==> config.mk <==
export PLATFORM = asap7
export DESIGN_NAME = adder_share_ctrl
export DESIGN_NICKNAME = d
export VERILOG_FILES = /design/src/rtl/adder_share_ctrl.sv
export SDC_FILE = /design/constraint.sdc
export NUM_CORES = 1
export LEC_CHECK = 0
export BUFFER_PORTS_ARGS = -buffer_cell BUFx2_ASAP7_75t_R
export CORE_ASPECT_RATIO = 1.4
export CORE_MARGIN = 1
export CORE_UTILIZATION = 60
export CORNER = WC
export CTS_CLUSTER_DIAMETER = 30
export DETAILED_ROUTE_END_ITERATION = 8
export PLACE_DENSITY_LB_ADDON = 0.08
export SYNTH_ARGS = -nofsm -noshare
export SYNTH_HDL_FRONTEND = slang
export SYNTH_SLANG_ARGS = --single-unit
==> constraint.sdc <==
# times in ps, capacitances in fF
create_clock -name clk -period 2130 [get_ports clk]
set_input_delay 106.5 -clock clk [delete_from_list [all_inputs] [get_ports clk]]
set_output_delay 106.5 -clock clk [all_outputs]
set_load 2 [all_outputs]
==> src/rtl/adder_share_ctrl.sv <==
// adder_share_ctrl: two-requester round-robin front end that computes a
// WIDTH-bit add over several cycles on one shared SLICE_W-bit ripple slice.
// Optional feature macro: ADDER_SHARE_OVF_EN adds the rsp_ovf signed-overflow output.

module sixteen_bit_adder #(
  parameter int W = 16
) (
  input  logic [W-1:0] i_a,
  input  logic [W-1:0] i_b,
  input  logic         i_cin,
  output logic [W-1:0] o_sum,
  output logic         o_cout
);

  // Bit-serial ripple chain; the carry variable walks LSB to MSB.
  always_comb begin
    logic c;
    o_sum = '0;
    c     = i_cin;
    for (int i = 0; i < W; i++) begin
      o_sum[i] = i_a[i] ^ i_b[i] ^ c;
      c        = (i_a[i] & i_b[i]) | (c & (i_a[i] ^ i_b[i]));
    end
    o_cout = c;
  end

endmodule

module adder_share_ctrl #(
  parameter int WIDTH   = 64,
  parameter int SLICE_W = 16
) (
  input  logic             clk,
  input  logic             rst,
  input  logic             req0_valid,
  output logic             req0_ready,
  input  logic [WIDTH-1:0] req0_a,
  input  logic [WIDTH-1:0] req0_b,
  input  logic             req0_cin,
  input  logic             req1_valid,
  output logic             req1_ready,
  input  logic [WIDTH-1:0] req1_a,
  input  logic [WIDTH-1:0] req1_b,
  input  logic             req1_cin,
  output logic             rsp_valid,
  input  logic             rsp_ready,
  output logic             rsp_id,
  output logic [WIDTH-1:0] rsp_sum,
`ifdef ADDER_SHARE_OVF_EN
  output logic             rsp_ovf,
`endif
  output logic             rsp_cout
);

  localparam int NSLICE = WIDTH / SLICE_W;
  localparam int KW     = (NSLICE > 1) ? $clog2(NSLICE) : 1;

  typedef enum logic [1:0] {
    S_IDLE = 2'd0,
    S_CALC = 2'd1,
    S_DONE = 2'd2
  } state_t;

  state_t             r_state;
  state_t             w_state_nxt;
  logic [WIDTH-1:0]   r_a;
  logic [WIDTH-1:0]   r_b;
  logic [WIDTH-1:0]   r_sum;
  logic [KW-1:0]      r_k;
  logic               r_carry;
  logic               r_id;
  logic               r_last_grant;
  logic               r_rsp_valid;
  logic               r_cout;
`ifdef ADDER_SHARE_OVF_EN
  logic               r_ovf;
`endif

  logic               w_grant;
  logic               w_accept;
  logic               w_last_slice;
  logic [SLICE_W-1:0] w_slice_a;
  logic [SLICE_W-1:0] w_slice_b;
  logic [SLICE_W-1:0] w_slice_sum;
  logic               w_slice_cout;

  // Round-robin pick: a lone requester wins, contention goes to the one not served last.
  always_comb begin
    w_grant = 1'b0;
    case ({req1_valid, req0_valid})
      2'b01:   w_grant = 1'b0;
      2'b10:   w_grant = 1'b1;
      2'b11:   w_grant = ~r_last_grant;
      default: w_grant = 1'b0;
    endcase
  end

  // Handshake decode; nothing is offered outside IDLE or while reset is held.
  always_comb begin
    req0_ready = 1'b0;
    req1_ready = 1'b0;
    if ((r_state == S_IDLE) && !rst) begin
      req0_ready = (w_grant == 1'b0) && req0_valid;
      req1_ready = (w_grant == 1'b1) && req1_valid;
    end else begin
      req0_ready = 1'b0;
      req1_ready = 1'b0;
    end
  end

  assign w_accept     = req0_ready | req1_ready;
  assign w_last_slice = (r_k == KW'(NSLICE - 1));
  assign w_slice_a    = r_a[r_k*SLICE_W +: SLICE_W];
  assign w_slice_b    = r_b[r_k*SLICE_W +: SLICE_W];

  sixteen_bit_adder #(
    .W (SLICE_W)
  ) u_slice (
    .i_a    (w_slice_a),
    .i_b    (w_slice_b),
    .i_cin  (r_carry),
    .o_sum  (w_slice_sum),
    .o_cout (w_slice_cout)
  );

  // State register.
  always_ff @(posedge clk) begin
    if (rst) begin
      r_state <= S_IDLE;
    end else begin
      r_state <= w_state_nxt;
    end
  end

  // Next-state: accept -> one CALC cycle per slice -> hold DONE until consumed.
  always_comb begin
    w_state_nxt = r_state;
    case (r_state)
      S_IDLE: begin
        if (w_accept) begin
          w_state_nxt = S_CALC;
        end else begin
          w_state_nxt = S_IDLE;
        end
      end
      S_CALC: begin
        if (w_last_slice) begin
          w_state_nxt = S_DONE;
        end else begin
          w_state_nxt = S_CALC;
        end
      end
      S_DONE: begin
        if (rsp_ready) begin
          w_state_nxt = S_IDLE;
        end else begin
          w_state_nxt = S_DONE;
        end
      end
      default: w_state_nxt = S_IDLE;
    endcase
  end

  // Datapath: latch operands on accept, then fold one slice per CALC cycle into r_sum.
  always_ff @(posedge clk) begin
    if (rst) begin
      r_a          <= '0;
      r_b          <= '0;
      r_sum        <= '0;
      r_k          <= '0;
      r_carry      <= 1'b0;
      r_id         <= 1'b0;
      r_last_grant <= 1'b1;
      r_rsp_valid  <= 1'b0;
      r_cout       <= 1'b0;
`ifdef ADDER_SHARE_OVF_EN
      r_ovf        <= 1'b0;
`endif
    end else begin
      if (w_accept) begin
        r_a          <= w_grant ? req1_a : req0_a;
        r_b          <= w_grant ? req1_b : req0_b;
        r_carry      <= w_grant ? req1_cin : req0_cin;
        r_id         <= w_grant;
        r_last_grant <= w_grant;
        r_k          <= '0;
      end else if (r_state == S_CALC) begin
        r_sum[r_k*SLICE_W +: SLICE_W] <= w_slice_sum;
        r_carry <= w_slice_cout;
        r_k     <= r_k + KW'(1);
        if (w_last_slice) begin
          r_rsp_valid <= 1'b1;
          r_cout      <= w_slice_cout;
`ifdef ADDER_SHARE_OVF_EN
          // Same-sign operands whose result sign differs from theirs.
          r_ovf       <= (r_a[WIDTH-1] == r_b[WIDTH-1]) &&
                         (w_slice_sum[SLICE_W-1] != r_a[WIDTH-1]);
`endif
        end
      end else if ((r_state == S_DONE) && rsp_ready) begin
        r_rsp_valid <= 1'b0;
      end
    end
  end

  assign rsp_valid = r_rsp_valid;
  assign rsp_id    = r_id;
  assign rsp_sum   = r_sum;
  assign rsp_cout  = r_cout;
`ifdef ADDER_SHARE_OVF_EN
  assign rsp_ovf   = r_ovf;
`endif

endmodule
# Word-level counts from Yosys, hierarchy flattened
# Index checks and enable logic that the tools add are counted.
dict set report op_classes {
  add_sub_neg 2
  n_bitwise 84
  n_reduce_logical 12
  n_eq_ne 6
  n_mux 16
  shifts 4
}
# op n
set op_table {}
lappend op_table {{$mux 64} 2}
lappend op_table {{$shiftx 64x7->16} 2}
lappend op_table {{$bwmux 64} 1}
lappend op_table {{$shift 16x34->64 const A} 1}
lappend op_table {{$shiftx 16x34->64} 1}
lappend op_table {{$neg 6->34} 1}
lappend op_table {{$and 1x1->1} 32}
lappend op_table {{$xor 1x1->1} 32}
lappend op_table {{$or 1x1->1} 17}
lappend op_table {{$mux 1} 9}
lappend op_table {{$eq 2x2->1 const B} 4}
lappend op_table {{$pmux 2 s3} 1}
lappend op_table {{$reduce_and 3->1} 2}
lappend op_table {{$logic_and 1x1->1} 4}
lappend op_table {{$mux 2} 2}
lappend op_table {{$reduce_bool 2->1} 2}
lappend op_table {{$not 1->1} 3}
lappend op_table {{$add 2x1->2 const B} 1}
lappend op_table {{$eq 2x1->1 const B} 1}
lappend op_table {{$logic_not 2->1} 1}
lappend op_table {{$ne 2x2->1 const B} 1}
lappend op_table {{$pmux 1 s2} 1}
lappend op_table {{$reduce_and 2->1} 1}
lappend op_table {{$reduce_or 2->1} 1}
lappend op_table {{$logic_not 1->1} 1}
dict set report word_totals {
  register_bits 201
  word_cells 134
  output_inout_bits 69
}

# Logic depth before layout (Yosys ltp)
# Gate-level depths: netlist (run 1).
dict set report logic_depth {
  ltp_word 36
  depth_mapped 40
  mapped_depth_nobuf 37
}

# Cells and area by module
# Synthesis (run 1) repeated with hierarchy kept, for this count alone.
dict set report hier_totals {
  cells_unflattened 1500
  area_unflattened_um2 174.187
}
# mod cells_each seq_area_each_um2 area_per_inst_um2 instances
set modules_own_cells {}
lappend modules_own_cells {adder_share_ctrl 1452 58.612 168.589 1}
lappend modules_own_cells {sixteen_bit_adder 48 0.000 5.599 1}

# Worst setup path before layout (run 1)
# No wires, ideal clock.
dict set report synth_timing {
  path_kind {register to register}
  startpoint {register r_k[1]}
  endpoint {register r_sum[15] (netlist: rsp_sum[15])}
  n_path_buf 4
  setup_slack_ps 752.8
  synth_period_minus_slack_ps 1377.2
  t_required_ps 2102.4
  path_stages_with_launch 39
  setup_ps 27.6
  arrival_time_ps 1349.6
  cell_sequence {DFFHQNx1 > BUFx3 > BUFx2 > BUFx2 > NAND2x1 > OA211x2 > AO21x1 > FAx1 > INVx1 > FAx1 > INVx1 > FAx1 > INVx1 > FAx1 > INVx1 > FAx1 > INVx1 > FAx1 > (+3 left out) > FAx1 > INVx1 > FAx1 > INVx1 > FAx1 > INVx1 > FAx1 > INVx1 > FAx1 > INVx1 > FAx1 > INVx1 > FAx1 > INVx1 > FAx1 > INVx1 > OA211x2 > BUFx2}
}
dict set report synth_between {
  elab_chain_len 35
}
# element line
set synth_rtl {}
lappend synth_rtl {{start: declaration} 69} ;# logic [KW-1:0] r_k;
lappend synth_rtl {{start signal: assignment} 190} ;# r_k <= r_k + KW'(1);
lappend synth_rtl {{$shiftx 64x7->16 (on tied branches)} {113, 114}}
lappend synth_rtl {{$xor 1x1->1} {21, 22}}
lappend synth_rtl {{$and 1x1->1} 22} ;# c = (i_a[i] & i_b[i]) | (c & (i_a[i] ^ i_b[i]));
lappend synth_rtl {{$or 1x1->1} 22}
lappend synth_rtl {{$and 1x1->1} 22}
lappend synth_rtl {{$or 1x1->1} 22}
lappend synth_rtl {{$and 1x1->1} 22}
lappend synth_rtl {{$or 1x1->1} 22}
lappend synth_rtl {{(+19 left out)} -}
lappend synth_rtl {{$or 1x1->1} 22}
lappend synth_rtl {{$and 1x1->1} 22}
lappend synth_rtl {{$or 1x1->1} 22}
lappend synth_rtl {{$and 1x1->1} 22}
lappend synth_rtl {{$or 1x1->1} 22}
lappend synth_rtl {{$xor 1x1->1} 21} ;# o_sum[i] = i_a[i] ^ i_b[i] ^ c;
lappend synth_rtl {{$shiftx 16x34->64} 188} ;# r_sum[r_k*SLICE_W +: SLICE_W] <= w_slice_sum;
lappend synth_rtl {{$bwmux 64 (*)} 188}
lappend synth_rtl {{end signal: indexed assignment} 188}
lappend synth_rtl {{end: declaration} 68} ;# logic [WIDTH-1:0] r_sum;
# Every way passes the cells marked *; elsewhere a longest branch is shown, timed or not.
# A chain may end at the register's enable or synchronous reset.

# Worst setup path in the final report (run 1)
dict set report layout_timing {
  startpoint {register r_k[1]}
  endpoint {register r_sum[63] (netlist: rsp_sum[63])}
}
# The elaborated chain is that of the path after synthesis.

==> out/results.ini, run 1 <==
[placement]
numPlacedInstances = 1681
gp_congestion = 0.5719
dp_hpwl_mm = 2.961
place_ws_ps = 535.8
port-buffer-count = 331

[hold_path]
min_to = r_state[1]$_SDFF_PP0_
hold_depth = 3
hold_path_class = input pin to flop
hp-start = rsp_ready

[clock_network]
tritoncts.num_buffers = 24
h-tree-depth = 1
cts_tree = done
clk_root_buffer_cell = BUFx4
cts_buffer_depth = 3
cts_resized = 0
cts.clk_slew.worst_paths_ps = 24
clkLatencyLatePin_ps = 140
cts_setup_buffers = 0
cts_sinks = 201

[setup_path]
rrSetupSlack_ps = 524
cpMostUsedCell = FAx1
r2r-start = r_k[1]$_SDFFE_PP0P_
arrival_ps = 1723
cp_max_fo = 61
max_stage_delay_ps = 173
worstReg2RegEnd = rsp_sum[63]$_SDFFE_PP0P_
crit_path_end_kind = flop
path_class = flop to flop
start_kind = flop
slowest_stage = DFFHQNx3
crit_required_ps = 2247
ff2ff_path_depth = 37

[sta]
worstMarginPinSlew_ps = 277.3
hold_viol = 0
setup_viol = 0
report.final.slew_viol_count = 0
slew_headroom_pct = 13.33
hold_slack_ps = 21.30
min_period_over_period_pct = 75.40
clock.fmax_mhz = 622.6
fin_crit_ps = 1606
setup_slack_ps = 523.9
skew_ps = 10.52
tns_ps = 0
rsz0062_at_grt = false

[layout]
fillers = 1659
drive_gt1_share_pct = 50.41
area_growth_pct = 6.673
diodes = 0
finalNonFillerCells = 1725
fin_nets = 1839
utilization_pct = 64.73

[drt]
wl_mm = 3.959
m2_length_mm = 1.360
wl_m4_um = 421
antenna_left = 0
drt_iter0_markers = 392
num_vias = 12100
wire_per_inst_um = 2.295
viasPerCell = 7.013
drc_errors = 0
wl_m3_mm = 1.905
drt-pass1-iter-count = 4

[global_routing]
grt_overflow = 0
grt_max_degree = 112
grt_pass1_vias = 11800
grt_pass1_wl_mm = 5.969
track_usage_pct = 12.94

[floorplan]
die_y_um = 22.12
rows = 74
ios = 332
core-area_sq_um = 285.9
floorplan.die_area_sq_um = 362.1
die_x_um = 16.37
initial_core_util_pct = 60.68

[yosys]
synth_area_sq_um = 173.5
syn-mean-instance-area_sq_um = 0.1160
yosys_warnings = 1
ys_ff_latch = 201
ys_seq_area_share_pct = 33.78
yosysUniqueCellTypes = 23
synthesis.nets = 1775
synthCells = 1496

[outcome]
status = finished, final reports clean

[power_and_ir_drop]
p_per_area_nw_per_um2 = 1215
p_leak_nw = 2406
max-vdd-ir-drop_uv = 439.2

[run]
maxCapViolations = 0

through the flow:
step | power [mW] | instance area, sq um
after floorplan | 0.1508 | 173.5
after global placement | 0.1560 | 178.9
after detailed placement | 0.1561 | 178.9
after CTS | 0.2254 | 185.1
after global routing | 0.2312 | 185.1
final | 0.2249 | 185.1
power by group:
group          internal, mW  leakage, nW  total, mW  switching, mW
sequential           0.0968          545      0.103        0.00574
combinational        0.0260         1750     0.0505         0.0228
clock                0.0404          109     0.0712         0.0307
state kept, by name (all words and copies together) (netlist names):
register      cells
r_last_grant      1
rsp_cout          1
rsp_id            1
rsp_valid         1
r_a              64
rsp_sum          64
r_state           2
r_b              64
r_carry           1
r_k               2
cell usage after synthesis:
| master | count | area share (%) |
|---|---|---|
| NAND2x1 | 222 | 11 |
| OA211x2 | 222 | 15 |
| BUFx2 | 219 | 9.2 |
| DFFHQNx1 | 201 | 34 |
| AO21x1 | 163 | 8.2 |
| AND2x2 | 137 | 6.9 |
| INVx1 | 130 | 3.3 |
| BUFx3 | 73 | 3.7 |
| OAI21x1 | 33 | 2.2 |
| OR2x2 | 32 | 1.6 |
| FAx1 | 16 | 1.9 |
| OA21x2 | 9 | 0.53 |
| BUFx6f | 8 | 0.67 |
| AND3x1 | 5 | 0.25 |
| BUFx4f | 5 | 0.34 |
| NOR2x1 | 5 | 0.25 |
| OR4x1 | 4 | 0.24 |
| AND4x1 | 3 | 0.18 |
| AOI21x1 | 3 | 0.20 |
| INVx2 | 2 | 0.067 |
| OR3x1 | 2 | 0.10 |
| BUFx12f | 1 | 0.15 |
| OA31x2 | 1 | 0.13 |
worst max-delay path by stage:
stage | startpoint | endpoint | cells after the start
floorplan | r_k[1]$_SDFFE_PP0P_ | rsp_sum[15]$_SDFFE_PP0P_ | 38
global placement | r_k[1]$_SDFFE_PP0P_ | rsp_sum[15]$_SDFFE_PP0P_ | 37
finish | r_k[1]$_SDFFE_PP0P_ | rsp_sum[63]$_SDFFE_PP0P_ | 37
detailed placement | r_k[1]$_SDFFE_PP0P_ | rsp_sum[63]$_SDFFE_PP0P_ | 37
CTS | r_k[1]$_SDFFE_PP0P_ | rsp_sum[63]$_SDFFE_PP0P_ | 37
global route | r_k[1]$_SDFFE_PP0P_ | rsp_sum[63]$_SDFFE_PP0P_ | 37
layout by cell type, fill, tap and decap left out, types with 3 or more instances in the layout:
master / count
NAND2x1: 222
OAI21x1: 33
DFFHQNx1: 199
AOI21x1: 3
INVx2: 3
BUFx8: 22
OA211x2: 222
INVx1: 127
BUFx4f: 8
AO21x1: 163
NOR2x1: 5
AND2x2: 137
OR4x1: 4
OA21x2: 9
OR2x2: 32
AND3x1: 5
FAx1: 16
BUFx2: 345
BUFx4: 3
AND4x1: 3
BUFx5: 4
cells by family after synthesis:
kind of cell	after synthesis	synth area share, %
buf+inv	438	17.39
compound gates	431	26.22
simple gates	410	20.73
flops	201	33.78
fa+ha+maj	16	1.882
area by class of cell:
type                    count  area (sq um)  area share, %
flip-flops and latches    201         58.66          31.69
repair buffers            344         25.41          13.73
clock buffers              43         6.080          3.285
multi-input cells         857         84.72          45.78
inverters                 132         5.890          3.183
well taps                 148         4.316          2.332
layer usage:
layer	part of all wire, %	vias to the layer above	global-route usage (%)
M7	0	-	0
M1	-	4837	-
M4	11	213	4.294
M3	48	758	26.39
M2	34	6283	27.33
M6	0	2	0
M5	6.8	4	5.315
timing repair:
action                     4_1_cts  5_1_grt
hold endpoints to repair         1        0
setup endpoints to repair        0        0
hold buffers                     1        0
critical path: cells and delay by family, from the launching register on:
kind	cells	cell delay (ps)
buffers and inverters	16	570
AO/OA/AOI/OAI	3	109
flip-flops	1	173
adder cells (fa/ha/maj)	16	617
AND/OR/NAND/NOR	2	87
Power figures use the tool's default switching activity.
==> inputs of run 2 (changes only) <==
--- a/config.mk
+++ b/config.mk
@@ -8,7 +8,7 @@
 export BUFFER_PORTS_ARGS = -buffer_cell BUFx2_ASAP7_75t_R
 export CORE_ASPECT_RATIO = 1.4
 export CORE_MARGIN = 1
-export CORE_UTILIZATION = 60
+export CORE_UTILIZATION = 50
 export CORNER = WC
 export CTS_CLUSTER_DIAMETER = 30
 export DETAILED_ROUTE_END_ITERATION = 8
==> constraint.sdc (replaced) <==
# times in ps, capacitances in fF
create_clock -name clk -period 1420 [get_ports clk]
set_input_delay 71 -clock clk [delete_from_list [all_inputs] [get_ports clk]]
set_output_delay 71 -clock clk [all_outputs]
set_load 2 [all_outputs]
==> run 2 against run 1 <==
Effect of this change: final cell count increased by 0.41%; register-to-register slack got worse by 470 ps; clock power increased by 32%; sequential share of layout area decreased by 0.075 points.
==> out/results.ini, run 2 (synthesis gave the netlist of run 1 again) <==
[outcome]
status = finished, final reports clean  ; unchanged

[setup_path]
cpMostUsedCell = FAx1  ; unchanged
start_kind = flop  ; unchanged
crit_path_end_kind = flop  ; unchanged
rrSetupSlack_ps = 52  ; was 524 ps
crit_buf_inv = 17  ; was 16
arrival_ps = 1458  ; was 1723 ps
slowest_stage = DFFHQNx3  ; unchanged
crit_family = adder cells  ; unchanged
r2r-start = r_k[1]$_SDFFE_PP0P_  ; unchanged
path_class = flop to flop  ; unchanged
crit_required_ps = 1509  ; was 2247 ps
cp_max_fo = 9  ; was 61
worstReg2RegEnd = rsp_sum[31]$_SDFFE_PP0P_  ; was rsp_sum[63]$_SDFFE_PP0P_
ff2ff_path_depth = 36  ; was 37
max_stage_delay_ps = 132  ; was 173 ps

[drt]
wire_per_inst_um = 2.416  ; was 2.295 um
drc_errors = 0  ; unchanged
num_vias = 12040  ; was 12100
drt_iter0_markers = 339  ; was 392
antenna_left = 0  ; unchanged
wl_mm = 4.185  ; was 3.959 mm
viasPerCell = 6.950  ; was 7.013
drt-pass1-iter-count = 6  ; was 4

[sta]
tns_ps = 0  ; unchanged
min_period_over_period_pct = 96.36  ; was 75.40%
slew_headroom_pct = 7.741  ; was 13.33%
setup_viol = 0  ; unchanged
report.final.slew_viol_count = 0  ; unchanged
rsz0062_at_grt = true  ; was false
clock.fmax_mhz = 730.8  ; was 622.6 MHz
hold_viol = 0  ; unchanged
fin_crit_ps = 1368  ; was 1606 ps
worstMarginPinSlew_ps = 295.2  ; was 277.3 ps
skew_ps = 10.92  ; was 10.52 ps

[power_and_ir_drop]
p_leak_nw = 2436  ; was 2406 nW
max-vdd-ir-drop_uv = 1254  ; was 439.2 uV
p_per_area_nw_per_um2 = 1748  ; was 1215 nW/um^2

[floorplan]
die_y_um = 24.04  ; was 22.12 um
rows = 81  ; was 74
core-area_sq_um = 343.7  ; was 285.9 sq um
ios = 332  ; unchanged
die_x_um = 17.74  ; was 16.37 um
floorplan.die_area_sq_um = 426.5  ; was 362.1 sq um
initial_core_util_pct = 50.49  ; was 60.68%

[placement]
gp_congestion = 0.5836  ; was 0.5719
dp_hpwl_mm = 3.158  ; was 2.961 mm
port-buffer-count = 331  ; unchanged

[clock_network]
cts_sinks = 201  ; unchanged
cts_buffer_depth = 3  ; unchanged
cts_tree = done  ; unchanged
clkLatencyLatePin_ps = 114  ; was 140 ps
cts.clk_slew.worst_paths_ps = 24  ; about the same
h-tree-depth = 1  ; unchanged
tritoncts.num_buffers = 12  ; was 24
clk_root_buffer_cell = BUFx8  ; was BUFx4

[hold_path]
hp-start = rsp_ready  ; unchanged
min_to = r_state[1]$_SDFF_PP0_  ; unchanged
hold_path_class = input pin to flop  ; unchanged
hold_depth = 3  ; unchanged

[layout]
drive_gt1_share_pct = 50.25  ; was 50.41%
utilization_pct = 53.98  ; was 64.73%
diodes = 0  ; unchanged
layout_commonest_cell = BUFx2  ; unchanged
fin_nets = 1843  ; was 1839
layout_common_cells = 349 x BUFx2, 222 x NAND2x1, 222 x OA211x2, 199 x DFFHQNx1, 163 x AO21x1  ; was 345 x BUFx2, 222 x NAND2x1, 222 x OA211x2, 199 x DFFHQNx1, 163 x AO21x1
area_growth_pct = 6.924  ; was 6.673%

[global_routing]
grt_max_degree = 103  ; was 112
grt_pass1_wl_mm = 6.241  ; was 5.969 mm
grt_pass1_vias = 11510  ; was 11800
track_usage_pct = 11.35  ; was 12.94%
grt_overflow = 0  ; unchanged

[run]
maxCapViolations = 0  ; unchanged

run 2: changes by cell type in the layout (fill, tap and decap cells not counted), moves of 2 or more:
cell,previous run,this run
BUFx2,345,349
BUFx3,1,4
BUFx16f,0,10
BUFx4f,8,1
BUFx4,3,1
BUFx8,22,3
run 2: how the worst max path moves through the flow:
stage / end / from / slack (ps) / cells past startpoint
after detailed placement: rsp_sum[63]$_SDFFE_PP0P_ / r_k[1]$_SDFFE_PP0P_ / 31 / 37
final: rsp_sum[31]$_SDFFE_PP0P_ / r_k[1]$_SDFFE_PP0P_ / 52 / 36
after global placement: rsp_sum[63]$_SDFFE_PP0P_ / r_k[1]$_SDFFE_PP0P_ / 43 / 37
after floorplan: rsp_sum[15]$_SDFFE_PP0P_ / r_k[1]$_SDFFE_PP0P_ / 43 / 38
after CTS: rsp_sum[63]$_SDFFE_PP0P_ / r_k[1]$_SDFFE_PP0P_ / 27 / 37
after global routing: rsp_sum[31]$_SDFFE_PP0P_ / r_k[1]$_SDFFE_PP0P_ / -18 / 36
run 2: timing repair:
action / CTS / global route
endpoints found under the hold margin: 1 / 0
setup endpoints to repair: 0 / 5
hold buffers: 1 / 0
setup buffers: 0 / 8
resized for setup: 0 / 7
run 2: cell type report:
cell class                 count  area, sq um
inverter                     132        5.919
timing repair buffer         360        27.02
sequential                   201        58.66
clock buffer                  18        4.272
clock inverter                 2       0.1458
fill                        2010        158.1
multi-input combinational    857        84.78
tap                          162        4.724
run 2: through the flow:
step	power, mW	hold slack, ps	setup WS, ps	area [sq um]	instances
2_1_floorplan	0.2250	65.87	42.85	173.5	1496
3_3_place_gp	0.2342	105.8	42.77	179.9	1702
3_5_place_dp	0.2341	110.7	31.42	179.9	1702
4_1_cts	0.3248	6.522	27.14	184.4	1723
5_1_grt	0.3335	6.406	-17.89	185.5	1732
6_report	0.3244	7.897	51.64	185.5	1732
run 2: worst reg2reg max path: cells and delay by family (launching register included):
family	cells	stage delay [ps]
AOI/OAI and AO/OA	3	139
adders and majority gates	15	561
buffers and inverters	17	497
DFF	1	132
and+or+nand+nor	1	18
run 2: per-layer routing:
metal | vias up | track usage [%] | wire [um]
M7 | - | 0 | 0
M6 | 0 | 0 | 0
M5 | 0 | 3.705 | 218
M4 | 163 | 4.119 | 417
M3 | 698 | 22.78 | 1979
M2 | 6342 | 24.96 | 1569
M1 | 4834 | - | -
run 2: power by group:
group	switching (mW)	internal [mW]	total (mW)	leakage (nW)
Sequential	0.00783	0.145	0.154	545
Combinational	0.0354	0.0397	0.0769	1800
Clock	0.0450	0.0487	0.0938	91.7
